The PDK used here is ASAP7 with modified .lib files: the timing, capacitance and power values were changed, while the .lef, .gds and wire RC files are unchanged. All results below are for the modified .lib, and differ from what the original PDK gives.

<file path="src/rtl/piso_tx.sv">
// piso_tx: parallel-in serial-out transmitter.
// A word is taken over a valid/ready load handshake and shifted out one bit per
// accepted serial beat. A new word can be loaded in the cycle the last bit
// leaves, so consecutive words stream with no idle gap on the serial link.
module piso_tx #(
    parameter int WIDTH     = 4,
    parameter bit MSB_FIRST = 1'b1
) (
    input  logic             clk,
    input  logic             clear,
    input  logic [WIDTH-1:0] data,
    input  logic             load_valid,
    output logic             load_ready,
    output logic             sout,
    output logic             sout_valid,
    input  logic             sout_ready,
    output logic             done
);

    localparam int CW = $clog2(WIDTH);
    localparam logic [CW-1:0] LAST = CW'(WIDTH - 1);

    typedef enum logic {
        IDLE,
        SHIFT
    } state_t;

    state_t           state, state_nx;
    logic [WIDTH-1:0] shreg, shreg_nx;
    logic [CW-1:0]    cnt, cnt_nx;

    // Next-state, next shift register / counter and handshake outputs.
    always_comb begin
        state_nx   = state;
        shreg_nx   = shreg;
        cnt_nx     = cnt;
        load_ready = 1'b0;
        sout_valid = 1'b0;
        sout       = 1'b0;
        done       = 1'b0;
        case (state)
            IDLE: begin
                load_ready = 1'b1;
                if (load_valid) begin
                    shreg_nx = data;
                    cnt_nx   = '0;
                    state_nx = SHIFT;
                end
            end
            SHIFT: begin
                sout_valid = 1'b1;
                sout       = MSB_FIRST ? shreg[WIDTH-1] : shreg[0];
                if (sout_ready) begin
                    if (cnt == LAST) begin
                        // Last bit leaves this cycle; the slot is free for a new word.
                        done       = 1'b1;
                        load_ready = 1'b1;
                        if (load_valid) begin
                            shreg_nx = data;
                            cnt_nx   = '0;
                        end else begin
                            state_nx = IDLE;
                            shreg_nx = '0;
                            cnt_nx   = '0;
                        end
                    end else begin
                        shreg_nx = MSB_FIRST ? {shreg[WIDTH-2:0], 1'b0}
                                             : {1'b0, shreg[WIDTH-1:1]};
                        cnt_nx   = cnt + CW'(1);
                    end
                end
            end
            default: state_nx = IDLE;
        endcase
    end

    // State, shift register and bit counter; clear wins over everything.
    always_ff @(posedge clk) begin
        if (clear) begin
            state <= IDLE;
            shreg <= '0;
            cnt   <= '0;
        end else begin
            state <= state_nx;
            shreg <= shreg_nx;
            cnt   <= cnt_nx;
        end
    end

endmodule
</file>
<file path="config.mk">
export PLATFORM = asap7
export DESIGN_NAME = piso_tx
export DESIGN_NICKNAME = d
export VERILOG_FILES = /design/src/rtl/piso_tx.sv
export SDC_FILE = /design/constraint.sdc
export NUM_CORES = 1
export LEC_CHECK = 0
export BC_NLDM_LIB_FILES = /design/modified/asap7sc7p5t_AO_RVT_FF_nldm_211120.lib /design/modified/asap7sc7p5t_INVBUF_RVT_FF_nldm_220122.lib /design/modified/asap7sc7p5t_OA_RVT_FF_nldm_211120.lib /design/modified/asap7sc7p5t_SIMPLE_RVT_FF_nldm_211120.lib /design/modified/asap7sc7p5t_SEQ_RVT_FF_nldm_220123.lib
export BUFFER_PORTS_ARGS = -buffer_cell BUFx2_ASAP7_75t_R
export CORE_AREA = 0.5 0.5 4.6 4.8
export CORNER = BC
export CTS_CLUSTER_SIZE = 16
export DETAILED_ROUTE_END_ITERATION = 12
export DIE_AREA = 0 0 5.1 5.3
export HOLD_SLACK_MARGIN = 2.0
export PLACE_DENSITY = 0.66
export SLEW_MARGIN = 10
export SYNTH_ARGS = -nofsm -noshare
export SYNTH_HDL_FRONTEND = slang
export SYNTH_SLANG_ARGS = --single-unit
export TNS_END_PERCENT = 20
</file>
<file path="constraint.sdc">
# times in ps, capacitances in fF
create_clock -name clk -period 250 [get_ports clk]
set_input_delay 50 -clock clk [delete_from_list [all_inputs] [get_ports clk]]
set_output_delay 50 -clock clk [all_outputs]
set_load 2 [all_outputs]
</file>
<file path="asap7_excerpts/config.mk">
# Some lines of asap7/config.mk
# The design's config.mk overrides what is set with ?=.
export DONT_USE_CELLS          = *x1p*_ASAP7* *xp*_ASAP7*
export DONT_USE_CELLS          += SDF* ICG*
export IO_PLACER_H             ?= M4
export IO_PLACER_V             ?= M5
export MIN_ROUTING_LAYER       ?= M2
export MIN_CLK_ROUTING_LAYER   ?= M4
export MAX_ROUTING_LAYER       ?= M7
</file>
<file path="asap7_excerpts/tech.lef">
# Some lines of asap7/lef/asap7_tech_1x_201209.lef
LAYER M2
  TYPE ROUTING ;
  DIRECTION HORIZONTAL ;
  WIDTH 0.018 ;
  PITCH 0.045 0.036 ;
END M2
LAYER M3
  TYPE ROUTING ;
  DIRECTION VERTICAL ;
  PITCH 0.036 ;
  WIDTH 0.018 ;
END M3
LAYER M4
  TYPE ROUTING ;
  DIRECTION HORIZONTAL ;
  PITCH 0.048 ;
  WIDTH 0.024 ;
END M4
LAYER M5
  TYPE ROUTING ;
  DIRECTION VERTICAL ;
  PITCH 0.048 ;
  WIDTH 0.024 ;
END M5
LAYER M6
  TYPE ROUTING ;
  DIRECTION HORIZONTAL ;
  PITCH 0.064 ;
  WIDTH 0.032 ;
END M6
LAYER M7
  TYPE ROUTING ;
  DIRECTION VERTICAL ;
  PITCH 0.064 ;
  WIDTH 0.032 ;
  TYPE ROUTING ;
  DIRECTION VERTICAL ;
END M7
# Some lines of asap7/lef/asap7sc7p5t_28_R_1x_220121a.lef
SITE asap7sc7p5t
  CLASS CORE ;
  SIZE 0.054 BY 0.270 ;
END asap7sc7p5t
</file>
<file path="asap7_excerpts/setRC.tcl">
# Some lines of asap7/setRC.tcl
# kohm/um and fF/um, for estimates until the routed wires are extracted.
set_layer_rc -layer M2 -resistance 4.62311E-02 -capacitance 1.84542E-01
set_layer_rc -layer M3 -resistance 3.63251E-02 -capacitance 1.53955E-01
set_layer_rc -layer M4 -resistance 2.03083E-02 -capacitance 1.89434E-01
set_layer_rc -layer M5 -resistance 1.93005E-02 -capacitance 1.71593E-01
set_layer_rc -layer M6 -resistance 1.18619E-02 -capacitance 1.76146E-01
set_layer_rc -layer M7 -resistance 1.25311E-02 -capacitance 1.47030E-01
set_wire_rc -signal -resistance 3.23151E-02 -capacitance 1.73323E-01
set_wire_rc -clock -resistance 5.13971E-02 -capacitance 1.44549E-01
</file>
<file path="asap7_excerpts/modified/cells.lib">
/* modified .lib (not the original values) */
/* An excerpt, not the whole library; the values are the modified ones that the flow read. It holds,
   for a selection of cell families, the type with the most instances after synthesis (run 1). It
   also covers part of the worst setup path after synthesis (run 1). Delay tables are given for some
   arcs of that path, cut to the rows and columns near its slews and loads. Where several tables fit
   an arc's edges, the slowest sets its delay; tables that set no delay on this path are left out.
   Further tables are examples, with their first few index points only. All files have the units and
   conditions of the first. Other cells, attributes and tables are omitted. */
/* /design/modified/asap7sc7p5t_AO_RVT_FF_nldm_211120.lib (modified) */
library (asap7sc7p5t_AO_RVT_FF_nldm_211120) {
  delay_model : table_lookup;
  capacitive_load_unit (1,ff);
  leakage_power_unit : "1pW";
  time_unit : "1ps";
  voltage_unit : "1V";
  input_threshold_pct_fall : 50;
  input_threshold_pct_rise : 50;
  nom_voltage : 0.77;
  output_threshold_pct_fall : 50;
  output_threshold_pct_rise : 50;
  slew_lower_threshold_pct_fall : 10;
  slew_lower_threshold_pct_rise : 10;
  slew_upper_threshold_pct_fall : 90;
  slew_upper_threshold_pct_rise : 90;
  lu_table_template (delay_template_7x7_x1) {
    variable_1 : input_net_transition;
    variable_2 : total_output_net_capacitance;
  }
  power_lut_template (power_template_7x7_x1) {
    variable_1 : input_transition_time;
    variable_2 : total_output_net_capacitance;
  }
  cell (AO21x2_ASAP7_75t_R) {
    area : 0.10206;
    pin (Y) {
      direction : output;
      function : "(A1 * A2) + (B)";
      timing () {
        related_pin : "B";
        timing_sense : positive_unate;
        timing_type : combinational;
        when : "(!A1 * A2)";
        cell_fall (delay_template_7x7_x1) {
          index_1 ("5, 10, 20, 40");
          index_2 ("1.44, 2.88, 5.76");
          values ( \
            "12.3614, 14.0502, 16.858", \
            "13.1277, 14.8224, 17.6279", \
            "14.6573, 16.3403, 19.1396", \
            "17.2288, 18.9771, 21.8088" \
          );
        }
      }
    }
    pin (A1) {
      direction : input;
      capacitance : 0.632028;
    }
    pin (A2) {
      direction : input;
      capacitance : 0.648269;
    }
    pin (B) {
      direction : input;
      capacitance : 0.648527;
    }
  }
  cell (AOI221x1_ASAP7_75t_R) {
    area : 0.20412;
    leakage_power () {
      value : 117.508;
    }
    pin (Y) {
      direction : output;
      function : "(!A1 * !B1 * !C) + (!A1 * !B2 * !C) + (!A2 * !B1 * !C) + (!A2 * !B2 * !C)";
      internal_power () {
        related_pin : "C";
        when : "(!A1 * !A2 * !B1 * !B2)";
        rise_power (power_template_7x7_x1) {
          index_1 ("5, 10, 20");
          index_2 ("0.72, 1.44, 2.88");
          values ( \
            "0.203972, 0.206458, 0.208608", \
            "0.198989, 0.201559, 0.202759", \
            "0.198374, 0.200269, 0.20247" \
          );
        }
      }
    }
    pin (A1) {
      direction : input;
      capacitance : 0.995176;
    }
    pin (A2) {
      direction : input;
      capacitance : 0.948303;
    }
    pin (B1) {
      direction : input;
      capacitance : 0.997619;
    }
    pin (B2) {
      direction : input;
      capacitance : 0.955942;
    }
    pin (C) {
      direction : input;
      capacitance : 0.972408;
    }
  }
}
/* /design/modified/asap7sc7p5t_INVBUF_RVT_FF_nldm_220122.lib (modified) */
library (asap7sc7p5t_INVBUF_RVT_FF_nldm_211120) {
  lu_table_template (delay_template_7x7_x1) {
    variable_1 : input_net_transition;
    variable_2 : total_output_net_capacitance;
  }
  cell (BUFx3_ASAP7_75t_R) {
    area : 0.08748;
    leakage_power () {
      value : 183.956;
    }
    pin (Y) {
      direction : output;
      function : "A";
    }
    pin (A) {
      direction : input;
      capacitance : 0.499329;
    }
  }
  cell (BUFx4f_ASAP7_75t_R) {
    area : 0.11664;
    pin (Y) {
      direction : output;
      function : "A";
      timing () {
        related_pin : "A";
        timing_sense : positive_unate;
        timing_type : combinational;
        cell_fall (delay_template_7x7_x1) {
          index_1 ("5, 10");
          index_2 ("5.76, 11.52, 23.04");
          values ( \
            "12.4551, 15.5881, 21.3651", \
            "13.8592, 16.9863, 22.7748" \
          );
        }
      }
    }
    pin (A) {
      direction : input;
      capacitance : 0.784764;
    }
  }
  cell (BUFx6f_ASAP7_75t_R) {
    area : 0.1458;
    pin (Y) {
      direction : output;
      function : "A";
      timing () {
        related_pin : "A";
        timing_sense : positive_unate;
        timing_type : combinational;
        cell_fall (delay_template_7x7_x1) {
          index_1 ("10, 20");
          index_2 ("5.76, 11.52, 23.04");
          values ( \
            "12.4368, 14.7284, 18.7556", \
            "15.0103, 17.2599, 21.2849" \
          );
        }
      }
    }
    pin (A) {
      direction : input;
      capacitance : 0.959875;
    }
  }
  cell (INVx1_ASAP7_75t_R) {
    area : 0.04374;
    leakage_power () {
      value : 51.5336;
    }
    pin (Y) {
      direction : output;
      function : "!A";
      timing () {
        related_pin : "A";
        timing_sense : negative_unate;
        timing_type : combinational;
        cell_rise (delay_template_7x7_x1) {
          index_1 ("5, 10");
          index_2 ("0.72, 1.44, 2.88");
          values ( \
            "4.83918, 6.67921, 10.2823", \
            "6.21629, 8.24607, 11.8329" \
          );
        }
      }
    }
    pin (A) {
      direction : input;
      capacitance : 0.670042;
    }
  }
}
/* /design/modified/asap7sc7p5t_OA_RVT_FF_nldm_211120.lib (modified) */
library (asap7sc7p5t_OA_RVT_FF_nldm_211120) {
  lu_table_template (delay_template_7x7_x1) {
    variable_1 : input_net_transition;
    variable_2 : total_output_net_capacitance;
  }
  cell (OA211x2_ASAP7_75t_R) {
    area : 0.11664;
    leakage_power () {
      value : 216.444;
    }
    pin (Y) {
      direction : output;
      function : "(A1 * B * C) + (A2 * B * C)";
      timing () {
        related_pin : "A1";
        timing_sense : positive_unate;
        timing_type : combinational;
        cell_rise (delay_template_7x7_x1) {
          index_1 ("5, 10, 20");
          index_2 ("1.44, 2.88");
          values ( \
            "19.9398, 22.9108", \
            "21.4021, 24.2745", \
            "24.2175, 27.1597" \
          );
        }
      }
    }
    pin (A1) {
      direction : input;
      capacitance : 0.38964;
    }
    pin (A2) {
      direction : input;
      capacitance : 0.410702;
    }
    pin (B) {
      direction : input;
      capacitance : 0.314652;
    }
    pin (C) {
      direction : input;
      capacitance : 0.322028;
    }
  }
}
/* /design/modified/asap7sc7p5t_SIMPLE_RVT_FF_nldm_211120.lib (modified) */
library (asap7sc7p5t_SIMPLE_RVT_FF_nldm_250407) {
  lu_table_template (delay_template_7x7) {
    variable_1 : input_net_transition;
    variable_2 : total_output_net_capacitance;
  }
  power_lut_template (power_template_7x7) {
    variable_1 : input_transition_time;
    variable_2 : total_output_net_capacitance;
  }
  cell (AND2x2_ASAP7_75t_R) {
    area : 0.08748;
    cell_leakage_power : 176.382;
    leakage_power () {
      value : 176.382;
    }
    pin (Y) {
      direction : output;
      function : "(A * B)";
      timing () {
        related_pin : "A";
        timing_sense : positive_unate;
        timing_type : combinational;
        cell_rise (delay_template_7x7) {
          index_1 ("5, 10, 20");
          index_2 ("1.44, 2.88");
          values ( \
            "9.23567, 10.8171", \
            "9.85213, 11.432", \
            "10.9523, 12.5406" \
          );
        }
      }
    }
    pin (A) {
      direction : input;
      capacitance : 0.531595;
    }
    pin (B) {
      direction : input;
      capacitance : 0.54239;
    }
  }
  cell (NAND2x1_ASAP7_75t_R) {
    area : 0.08748;
    cell_leakage_power : 160.65;
    leakage_power () {
      value : 160.65;
    }
    pin (Y) {
      direction : output;
      function : "(!A) + (!B)";
      timing () {
        related_pin : "A";
        timing_sense : negative_unate;
        timing_type : combinational;
        cell_rise (delay_template_7x7) {
          index_1 ("5, 10");
          index_2 ("0.72, 1.44");
          values ( \
            "7.59984, 9.56206", \
            "9.2061, 11.18" \
          );
        }
      }
    }
    pin (A) {
      direction : input;
      capacitance : 0.927923;
    }
    pin (B) {
      direction : input;
      capacitance : 0.929273;
    }
  }
  cell (NOR2x1_ASAP7_75t_R) {
    area : 0.08748;
    cell_leakage_power : 79.8188;
    leakage_power () {
      value : 79.8188;
    }
    pin (Y) {
      direction : output;
      function : "(!A * !B)";
      timing () {
        related_pin : "A";
        timing_sense : negative_unate;
        timing_type : combinational;
        cell_rise (delay_template_7x7) {
          index_1 ("5, 10, 20");
          index_2 ("0.72, 1.44, 2.88");
          values ( \
            "5.49154, 7.02048, 10.0109", \
            "6.47794, 8.05568, 11.061", \
            "7.74874, 9.62984, 12.9693" \
          );
        }
      }
      internal_power () {
        related_pin : "B";
        rise_power (power_template_7x7) {
          index_1 ("5, 10");
          index_2 ("0.72, 1.44");
          values ( \
            "0.635227, 0.649907", \
            "0.618905, 0.631079" \
          );
        }
      }
    }
    pin (A) {
      direction : input;
      capacitance : 0.969602;
    }
    pin (B) {
      direction : input;
      capacitance : 0.982729;
    }
  }
  cell (OR2x2_ASAP7_75t_R) {
    area : 0.08748;
    cell_leakage_power : 124.955;
    leakage_power () {
      value : 124.955;
    }
    pin (Y) {
      direction : output;
      function : "(A) + (B)";
      timing () {
        related_pin : "A";
        timing_sense : positive_unate;
        timing_type : combinational;
        cell_rise (delay_template_7x7) {
          index_1 ("5, 10");
          index_2 ("1.44, 2.88, 5.76");
          values ( \
            "15.5692, 18.1365, 22.6623", \
            "17.2704, 19.831, 24.3652" \
          );
        }
      }
    }
    pin (A) {
      direction : input;
      capacitance : 0.499484;
    }
    pin (B) {
      direction : input;
      capacitance : 0.497677;
    }
  }
  cell (XNOR2x2_ASAP7_75t_R) {
    area : 0.16038;
    cell_leakage_power : 182.151;
    leakage_power () {
      value : 182.151;
    }
    pin (Y) {
      direction : output;
      function : "(A * B) + (!A * !B)";
      timing () {
        related_pin : "A";
        timing_sense : non_unate;
        timing_type : combinational;
        cell_rise (delay_template_7x7) {
          index_1 ("5, 10, 20");
          index_2 ("1.44, 2.88");
          values ( \
            "18.6618, 20.7024", \
            "19.7016, 21.7472", \
            "21.5216, 23.5645" \
          );
        }
      }
    }
    pin (A) {
      direction : input;
      capacitance : 0.952371;
    }
    pin (B) {
      direction : input;
      capacitance : 0.892619;
    }
  }
}
/* /design/modified/asap7sc7p5t_SEQ_RVT_FF_nldm_220123.lib (modified) */
library (asap7sc7p5t_SEQ_RVT_FF_nldm_220123) {
  lu_table_template (delay_template_7x7) {
    variable_1 : input_net_transition;
    variable_2 : total_output_net_capacitance;
  }
  power_lut_template (passive_power_template_7x1) {
    variable_1 : input_transition_time;
  }
  cell (DFFHQNx1_ASAP7_75t_R) {
    area : 0.2916;
    leakage_power () {
      value : 239.61;
    }
    pin (QN) {
      direction : output;
      function : "IQN";
      timing () {
        related_pin : "CLK";
        timing_sense : non_unate;
        timing_type : rising_edge;
        cell_fall (delay_template_7x7) {
          index_1 ("5, 10");
          index_2 ("1.44, 2.88, 5.76");
          values ( \
            "28.2733, 32.8367, 39.8361", \
            "29.4805, 34.0451, 41.0437" \
          );
        }
      }
    }
    pin (CLK) {
      direction : input;
      capacitance : 0.417608;
      internal_power () {
        when : "(!D * !QN)";
        fall_power (passive_power_template_7x1) {
          index_1 ("5, 10, 20");
          values ( \
            "0.525555, 0.521313, 0.517537" \
          );
        }
      }
    }
    pin (D) {
      direction : input;
      capacitance : 0.49708;
    }
    ff (IQN,IQNN) {
      clocked_on : "CLK";
      next_state : "!D";
    }
  }
}
</file>
(results with the modified .lib)
The excerpt's cells in the synthesized netlist (run 1) --
Instances and area:
- DFFHQNx1 | count 7, area of all instances 2.041 um^2
- AOI221x1 | count 6, area of all instances 1.225 um^2
- NOR2x1 | count 6, area of all instances 0.525 um^2
- AND2x2 | count 5, area of all instances 0.437 um^2
- INVx1 | count 4, area of all instances 0.175 um^2
- OA211x2 | count 2, area of all instances 0.233 um^2
- BUFx3 | count 2, area of all instances 0.175 um^2
- XNOR2x2 | count 1, area of all instances 0.160 um^2
- BUFx6f | count 1, area of all instances 0.146 um^2
- BUFx4f | count 1, area of all instances 0.117 um^2
- AO21x2 | count 1, area of all instances 0.102 um^2
- NAND2x1 | count 1, area of all instances 0.087 um^2
- OR2x2 | count 1, area of all instances 0.087 um^2
- types not in the excerpt (12) | count 18, area of all instances 2.114 um^2
- all cells | count 56, area of all instances 7.625 um^2

Slew, load and delay along the worst setup path after synthesis (run 1) --
Ideal clock, no wire load.
Launch: path kind reg2out, launch clock arrival 0.0 ps
Arcs:
- DFFHQNx1 | timing arc CLK to QN, transitions rise to fall, input transition 0.0 ps, fanout 2, output load 2.88 fF, cell delay 31.6 ps
- BUFx6f | timing arc A to Y, transitions fall to fall, input transition 19.5 ps, fanout 10, output load 8.71 fF, cell delay 16.0 ps
- BUFx4f | timing arc A to Y, transitions fall to fall, input transition 9.2 ps, fanout 10, output load 10.14 fF, cell delay 16.0 ps
- AO21x2 | timing arc B to Y, transitions fall to fall, input transition 13.2 ps, fanout 2, output load 3.11 fF, cell delay 15.5 ps
At the end point: arrival 79.2 ps, required time 200.0 ps, slack 120.8 ps

(results with the modified .lib)
==> results of run 1 <==
==> power breakdown <==
| group | total (uW) | switching (uW) | internal [uW] |
|---|---|---|---|
| sequential | 37.6 | 4.14 | 33.5 |
| combinational | 24.3 | 13.1 | 11.2 |
| clock | 40.1 | 14.2 | 25.9 |
| total | 102 | 31.5 | 70.5 |
==> worst reg2reg max path, delay by kind of cell (launching register included) <==
kind / cells / stage delay, ps
flip-flops: 1 / 53
AO/OA/AOI/OAI: 2 / 47
buffers and inverters: 1 / 12
==> cell usage in the layout (no fill, tap or decap), drive strengths merged <==
master,instances
OA21,1
AND4,1
AOI221,6
AO31,1
NOR2,7
OA31,1
DFFHQN,7
AND3,3
AOI22,3
OA211,2
INV,6
XNOR2,1
NAND2,1
AOI21,2
OR2,1
AND2,5
AO21,3
BUF,16
==> final cells by class <==
| cell class | count | area [um2] |
|---|---|---|
| Sequential cell | 7 | 2.04 |
| Tap cell | 30 | 0.875 |
| Inverter | 6 | 0.306 |
| Fill cell | 99 | 7.20 |
| Timing Repair Buffer | 12 | 0.889 |
| Clock buffer | 4 | 0.321 |
| Multi-Input combinational cell | 38 | 4.77 |
==> layer usage <==
metal | vias up | part of all wire | global-route usage
M1 | 221 | - | -
M2 | 278 | 0.44 | 0.155
M3 | 19 | 0.45 | 0.102
M4 | 8 | 0.052 | 0.0265
M5 | 0 | 0.052 | 0.0349
M6 | 0 | 0 | 0
M7 | - | 0 | 0
==> state kept, by name, indices dropped and copies added, names as in the netlist <==
signal  count
state       1
cnt         2
shreg       4
==> cells by family after synthesis <==
family,after synthesis,share of synthesized area
AO/OA/AOI/OAI,19,0.388
buffers and inverters,11,0.107
flip-flops,7,0.268
AND/OR/NAND/NOR,18,0.216
XOR/XNOR,1,0.0210
==> worst min-delay path by stage <==
| stage | depth (start not counted) | start | endpoint | slack [ps] |
|---|---|---|---|---|
| 4_1_cts | 1 | shreg[2] | shreg[2] | 31 |
| 3_5_place_dp | 1 | shreg[2] | shreg[2] | 30 |
| 6_report | 1 | shreg[2] | shreg[2] | 31 |
| 2_1_floorplan | 1 | shreg[1] | shreg[1] | 29 |
| 3_3_place_gp | 1 | shreg[2] | shreg[2] | 31 |
| 5_1_grt | 1 | shreg[1] | shreg[1] | 32 |
==> cell usage after synthesis, types with 2 or more instances <==
library cell  n  area share
OA211x2       2       0.031
AOI21x1       2       0.031
AND2x2        5       0.057
AND3x1        3       0.034
AOI221x1      6        0.16
NOR2x1        6       0.069
AOI22x1       3       0.057
INVx1         4       0.023
BUFx3         2       0.023
DFFHQNx1      7        0.27
AO21x1        2       0.023
==> metrics by stage <==
step                power [uW]  cell area (um2)  instances  utilization  hold slack [ps]
global route               106             9.20         97        0.561             31.9
finish                     102             9.20         97        0.561             31.2
detailed placement        62.6             8.88         93        0.541             30.3
CTS                        103             9.20         97        0.561             31.1
global placement          62.7             8.88         93        0.541             30.7
floorplan                 59.4             7.63         56            -             29.3
==> flow_summary.ini, run 1 <==
[status]
status = complete, no violations

[critical_path]
path_class = flop to output port
critPathMaxFanout = 11
ff2ff_path_depth = 3
cp-endpoint = sout
r2r-end = cnt[1]
crit_family = flip-flops
crit_arrival_ps = 121
crit_path_start_kind = flop
crit_buf_inv = 2
r2r_slack_ps = 135
slowest_delay_ps = 53
r2r_start = state
required_ps = 200
crit_slowest_cell = DFFHQNx1
cp.depth = 3
end_kind = output port
setup.worst_path.start = state
crit_chain = BUFx3, NOR2x1, BUFx2

[detailed_routing]
num_vias = 526
m3_length_um = 52
ant_nets = 0
wl_m4_um = 6
drc = 0
vias_per_cell = 5.42
wirelength_m2_um = 51
finalWirelength_um = 116
wl_per_cell_um = 1.20
drtPass1Iterations = 1
drt_iter0_drc = 0

[clock_tree]
cts_tree = built
cts_resized = 0
clk_latency_ps = 21
cts_max_level = 1
ctsHoldBuffers = 0
numCtsBuffers = 3
cts_sinks = 7
cts-root-buf = BUFx2
clock_path_buffers = 2
cts_setup_buffers = 0
clkSlewWorstSetupHoldPaths_ps = 9

[synthesis]
ys_warn_count = 1
ys.flop_type = DFFHQNx1
syn_nets = 64
ys_ff_latch = 7
synth_cell_types = 25
ys_async_sr_fraction = 0
ys_seq_area_frac = 0.268
syn_inst = 56
syn_avg_cell_area_um2 = 0.136
syn_area_um2 = 7.63

[place]
place_ws_ps = 103
place_congestion = 0.496
portBuffers = 11
dp_hpwl_um = 90.5

[sta]
fin_crit_ps = 171
worstMarginPinSlew_ps = 59.4
finalHoldViolCount = 0
fmax_mhz = 5850
setup_violations = 0
fin_worst_skew_ps = 0.876
drv_slew = 0
slew_headroom = 0.814
worst_slack_ps = 79.0
rsz0062_at_grt = no
final.setup.tns_ps = 0
period_share = 0.684

[layout]
layout-drive-gt1-share = 0.478
area_delta_synth_final_pct = 20.7
n_antenna_cell = 0
fin_nets = 76

[power_and_ir_drop]
leakagePower_uw = 0.00777
ir_worst_vdd_uv = 3970
p_per_area_mw_per_mm2 = 11100

[floorplanning]
core_area_um2 = 16.4
die_height_um = 5.30
die_w_um = 5.10
io_pins = 12
dieArea_um2 = 27.0
fp-row-count = 15
initial_core_util = 0.465

[grt]
grt_pass1_wl_um = 200
grt-ovfl-total = 0
grtUsageTotal = 0.0636
grt_pass1_vias = 503
grt_max_degree = 12

[min_path]
hp-class = flop to flop

[run]
max_cap_viol_count = 0
Note: power is estimated with default switching activity, not from simulation.
==> run 2: changes to the inputs <==
Settings changed: CORE_AREA 0.5 0.5 4.6 4.8 to default, CORE_MARGIN from default to 0.5, CORE_UTILIZATION from default to 47, DIE_AREA 0 0 5.1 5.3 to default, PLACE_DENSITY 0.66 to 0.7.
Clock period 250 ps to 150 ps, I/O delays scaled along.
(results with the modified .lib)
==> run 2 against run 1 <==
Against the previous run: critical path depth unchanged; sequential share of layout area shrank 0.070 points; clock skew barely moved; worst setup slack worse by 68 ps; utilization increased by 5.8 points; wire length grew 6.0%; critical endpoint unchanged; highest routed layer unchanged.
==> flow_summary.ini, run 2 (same netlist as run 1, synthesis figures left out) <==
[critical_path]
crit_slowest_cell = DFFHQNx1
cp.depth = 3
ff2ff_path_depth = 3
end_kind = output port
crit_arrival_ps = 109
required_ps = 120
crit_family = flip-flops
crit_buf_inv = 2
crit_path_start_kind = flop
path_class = flop to output port
r2r_start = state
slowest_delay_ps = 49
critPathMaxFanout = 10
setup.worst_path.start = state
crit_chain = BUFx3, NOR2x1, BUFx2

[grt]
m3_usage = 0.120
grt_max_degree = 11
grt_pass1_vias = 510
top_usage_layer = M2
grtUsagem2 = 0.167
grtUsagem4 = 0.0260
grt-ovfl-total = 0
grt_pass1_wl_um = 198
grtUsageTotal = 0.0685

[layout]
layout_commonest_cell = BUFx2
layout-drive-gt1-share = 0.485
final_cell_mix = 14 x BUFx2, 7 x DFFHQNx1, 6 x NOR2x1, 6 x AOI221x1, 5 x AND2x2
largest_reg_flops = 4
final_core_util = 0.619
nFillCells = 83
area_delta_synth_final_pct = 21.0
regMostFlops = shreg
largest_registers = shreg (4), cnt (2), state (1)
fin_nets = 77
n_antenna_cell = 0

[detailed_routing]
wirelength_m2_um = 51
drc = 0
wl_per_cell_um = 1.28
m3_length_um = 56
ant_nets = 0
drtPass1Iterations = 2
wl_m4_um = 10
num_vias = 541
vias_per_cell = 5.64
finalWirelength_um = 123
drt_iter0_drc = 3

[run]
max_cap_viol_count = 0

[sta]
worstMarginPinSlew_ps = 51.0
final.setup.tns_ps = 0
fmax_mhz = 7180
finalHoldViolCount = 0
setup_violations = 0
fin_crit_ps = 139
rsz0062_at_grt = no
drv_slew = 0
worst_slack_ps = 10.7
period_share = 0.929
hold_ws_ps = 17.6
slew_headroom = 0.841
fin_worst_skew_ps = 0.871

[power_and_ir_drop]
leakagePower_uw = 0.00789
ir_worst_vdd_uv = 4940
p_per_area_mw_per_mm2 = 18600
power_uw = 172

[floorplanning]
dieArea_um2 = 25.3
die_w_um = 5.03
core_area_um2 = 14.9
die_height_um = 5.03
io_pins = 12
fp-row-count = 14
initial_core_util = 0.512

[status]
status = complete, no violations

[clock_tree]
numCtsBuffers = 3
clkSlewWorstSetupHoldPaths_ps = 9
cts_setup_buffers = 0
ctsHoldBuffers = 0
cts_max_level = 1
clock_path_buffers = 2
cts-root-buf = BUFx2
cts_resized = 0
cts_tree = built
cts_sinks = 7
clk_latency_ps = 22

[min_path]
worstHoldStart = clear
hp-class = input pin to flop
holdPathStages = 2

[place]
portBuffers = 11
place_congestion = 0.504
place_ws_ps = 34.6
dp_hpwl_um = 94.9
-- run 2: cell types whose count changed in the layout (fill, tap and decap cells not counted), sizes merged --
cell  change
BUF       +1
-- run 2: layout make-up --
class                           instances  area (um2)  share of cell area
Multi-Input combinational cell         38        4.77               0.517
Sequential cell                         7        2.04               0.221
Tap cell                               28       0.816              0.0885
Timing Repair Buffer                   13       0.977               0.106
Inverter                                6       0.306              0.0332
Clock buffer                            4       0.321              0.0348
-- run 2: path summary, 6_finish.rpt --
kind / end / slack (ps)
min reg2reg: shreg[1] / 31
max: sout / 11
min: state / 18
max reg2reg: cnt[1] / 39
-- run 2: per-stage QoR --
stage	cell area [um2]	instances
2_1_floorplan	7.63	56
3_3_place_gp	8.91	92
3_5_place_dp	8.91	92
4_1_cts	9.23	96
5_1_grt	9.23	96
6_report	9.23	96
-- run 2: power breakdown --
group	internal [uW]	switching (uW)	total [uW]	leakage (uW)
Sequential	55.8	6.50	62.3	0.00180
Combinational	19.4	22.7	42.1	0.00580
Clock	43.2	24.2	67.4	0.000291
Total	118	53.3	172	0.00789
-- run 2: routing by layer --
metal	vias up	part of all wire
M1	223	-
M2	276	0.41
M3	33	0.46
M4	9	0.081
M5	0	0.033
M6	0	0
M7	-	0
==> run 3: changes to the inputs <==
--- a/constraint.sdc
+++ b/constraint.sdc
@@ -4,2 +4,2 @@
 set_output_delay 30 -clock clk [all_outputs]
-set_load 2 [all_outputs]
+set_load 5 [all_outputs]
(results with the modified .lib)
==> run 3 against run 2 <==
Against the previous run: flip-flop and latch count unchanged; clock power about the same; global-route usage up 0.27 points; sequential power down 2%; design area down 0.32%; largest power group unchanged.
==> flow_summary.ini, run 3 (same netlist as run 1, synthesis figures left out) <==
[sta]
rsz0062_at_grt = no
setup_violations = 0
slew_headroom = 0.898
worstMarginPinSlew_ps = 32.7
fin_crit_ps = 141
period_share = 0.941
drv_slew = 0
hold_ws_ps = 17.7
final.setup.tns_ps = 0
fmax_mhz = 7080
fin_worst_skew_ps = 0.773
finalHoldViolCount = 0

[grt]
grt_pass1_wl_um = 201
grt-ovfl-total = 0
top_usage_layer = M2
grtUsagem4 = 0.0353
grtUsageTotal = 0.0712
grtUsagem2 = 0.168
m3_usage = 0.113
grt_max_degree = 17
grt_pass1_vias = 494

[layout]
largest_registers = shreg (4), cnt (2), state (1)
n_antenna_cell = 0
regMostFlops = shreg
fin_nets = 76
area_delta_synth_final_pct = 20.7
layout_commonest_cell = BUFx2
final_cell_mix = 14 x BUFx2, 7 x DFFHQNx1, 6 x NOR2x1, 6 x AOI221x1, 5 x AND2x2
layout-drive-gt1-share = 0.478
layout.cells.non_filler = 95
largest_reg_flops = 4

[power_and_ir_drop]
power_uw = 173
ir_worst_vdd_uv = 4370
p_per_area_mw_per_mm2 = 18800
swShare = 0.317
p_seq_frac = 0.353
combPwrFrac = 0.259
leakagePower_uw = 0.00789
pwr-share-clk = 0.387
p_int_uw = 118
p_switching_uw = 55.0

[min_path]
worstHoldStart = clear
hp-class = input pin to flop

[critical_path]
end_kind = output port
cp-endpoint = load_ready
r2r-end = shreg[0]
critPathMaxFanout = 6
ff2ff_path_depth = 4
r2r_start = state
crit_path_start_kind = flop
path_class = flop to output port
setup.worst_path.start = cnt[0]
r2r_slack_ps = 37
required_ps = 120
crit_arrival_ps = 111

[floorplanning]
die_w_um = 5.03
die_height_um = 5.03
dieArea_um2 = 25.3
fp-row-count = 14
io_pins = 12
initial_core_util = 0.512
core_area_um2 = 14.9

[clock_tree]
cts_resized = 0
cts_tree = built
numCtsBuffers = 3
ctsHoldBuffers = 0
cts_setup_buffers = 0
clock_path_buffers = 2
cts-root-buf = BUFx2
clk_latency_ps = 22
clkSlewWorstSetupHoldPaths_ps = 9
cts_sinks = 7
cts_max_level = 1

[detailed_routing]
drc = 0
drt_iter0_drc = 2
ant_nets = 0
wl_per_cell_um = 1.21
num_vias = 524
drtPass1Iterations = 2
finalWirelength_um = 115
vias_per_cell = 5.52

[place]
portBuffers = 11
placed_cells = 91
dp_hpwl_um = 91.2
place_congestion = 0.509

[status]
status = complete, no violations

[run]
max_cap_viol_count = 0
-- run 3: changes by cell type in the layout (fill, tap and decap cells not counted) --
cell    change
BUFx3       -2
BUFx6f      +1
-- run 3: worst min path at each step --
stage / to / slack [ps] / cells after the start
2_1_floorplan: shreg[1] / 29 / 1
3_3_place_gp: shreg[1] / 30 / 1
3_5_place_dp: shreg[2] / 30 / 1
4_1_cts: state / 18 / 2
5_1_grt: state / 18 / 2
6_report: state / 18 / 2
-- run 3: metrics by stage --
stage | area [um2] | util | setup WS, ps
2_1_floorplan | 7.63 | - | 37.9
3_3_place_gp | 8.88 | 0.596 | 34.0
3_5_place_dp | 8.88 | 0.596 | 32.1
4_1_cts | 9.20 | 0.617 | 8.66
5_1_grt | 9.20 | 0.617 | 5.14
6_report | 9.20 | 0.617 | 8.81
-- run 3: power groups by stage --
| stage | sequential (uW) | combinational, uW | clock [uW] |
|---|---|---|---|
| floorplan | 61.2 | 39.9 | 0 |
| global placement | 62.2 | 45.3 | 0 |
| detailed placement | 62.3 | 45.0 | 0 |
| CTS | 61.2 | 45.1 | 67.4 |
| global route | 61.5 | 47.3 | 70.0 |
| finish | 61.2 | 44.9 | 67.1 |
-- run 3: layout make-up --
| cell class | count | area [um2] |
|---|---|---|
| fillers | 78 | 5.70 |
| multi-input cells | 38 | 4.77 |
| flip-flops and latches | 7 | 2.04 |
| repair buffers | 12 | 0.948 |
| well taps | 28 | 0.816 |
| clock buffers | 4 | 0.321 |
| inverters | 6 | 0.306 |
-- run 3: worst max-delay path: stages (launching register included) --
cell and delay [ps]:
DFFHQNx1 37, NOR2x1 20, AO21x2 16, BUFx2 16
-- run 3: layer usage --
layer / up-vias / wire, um
M7: - / 0
M6: 0 / 0
M5: 0 / 4
M4: 10 / 8
M3: 20 / 51
M2: 273 / 50
M1: 221 / -
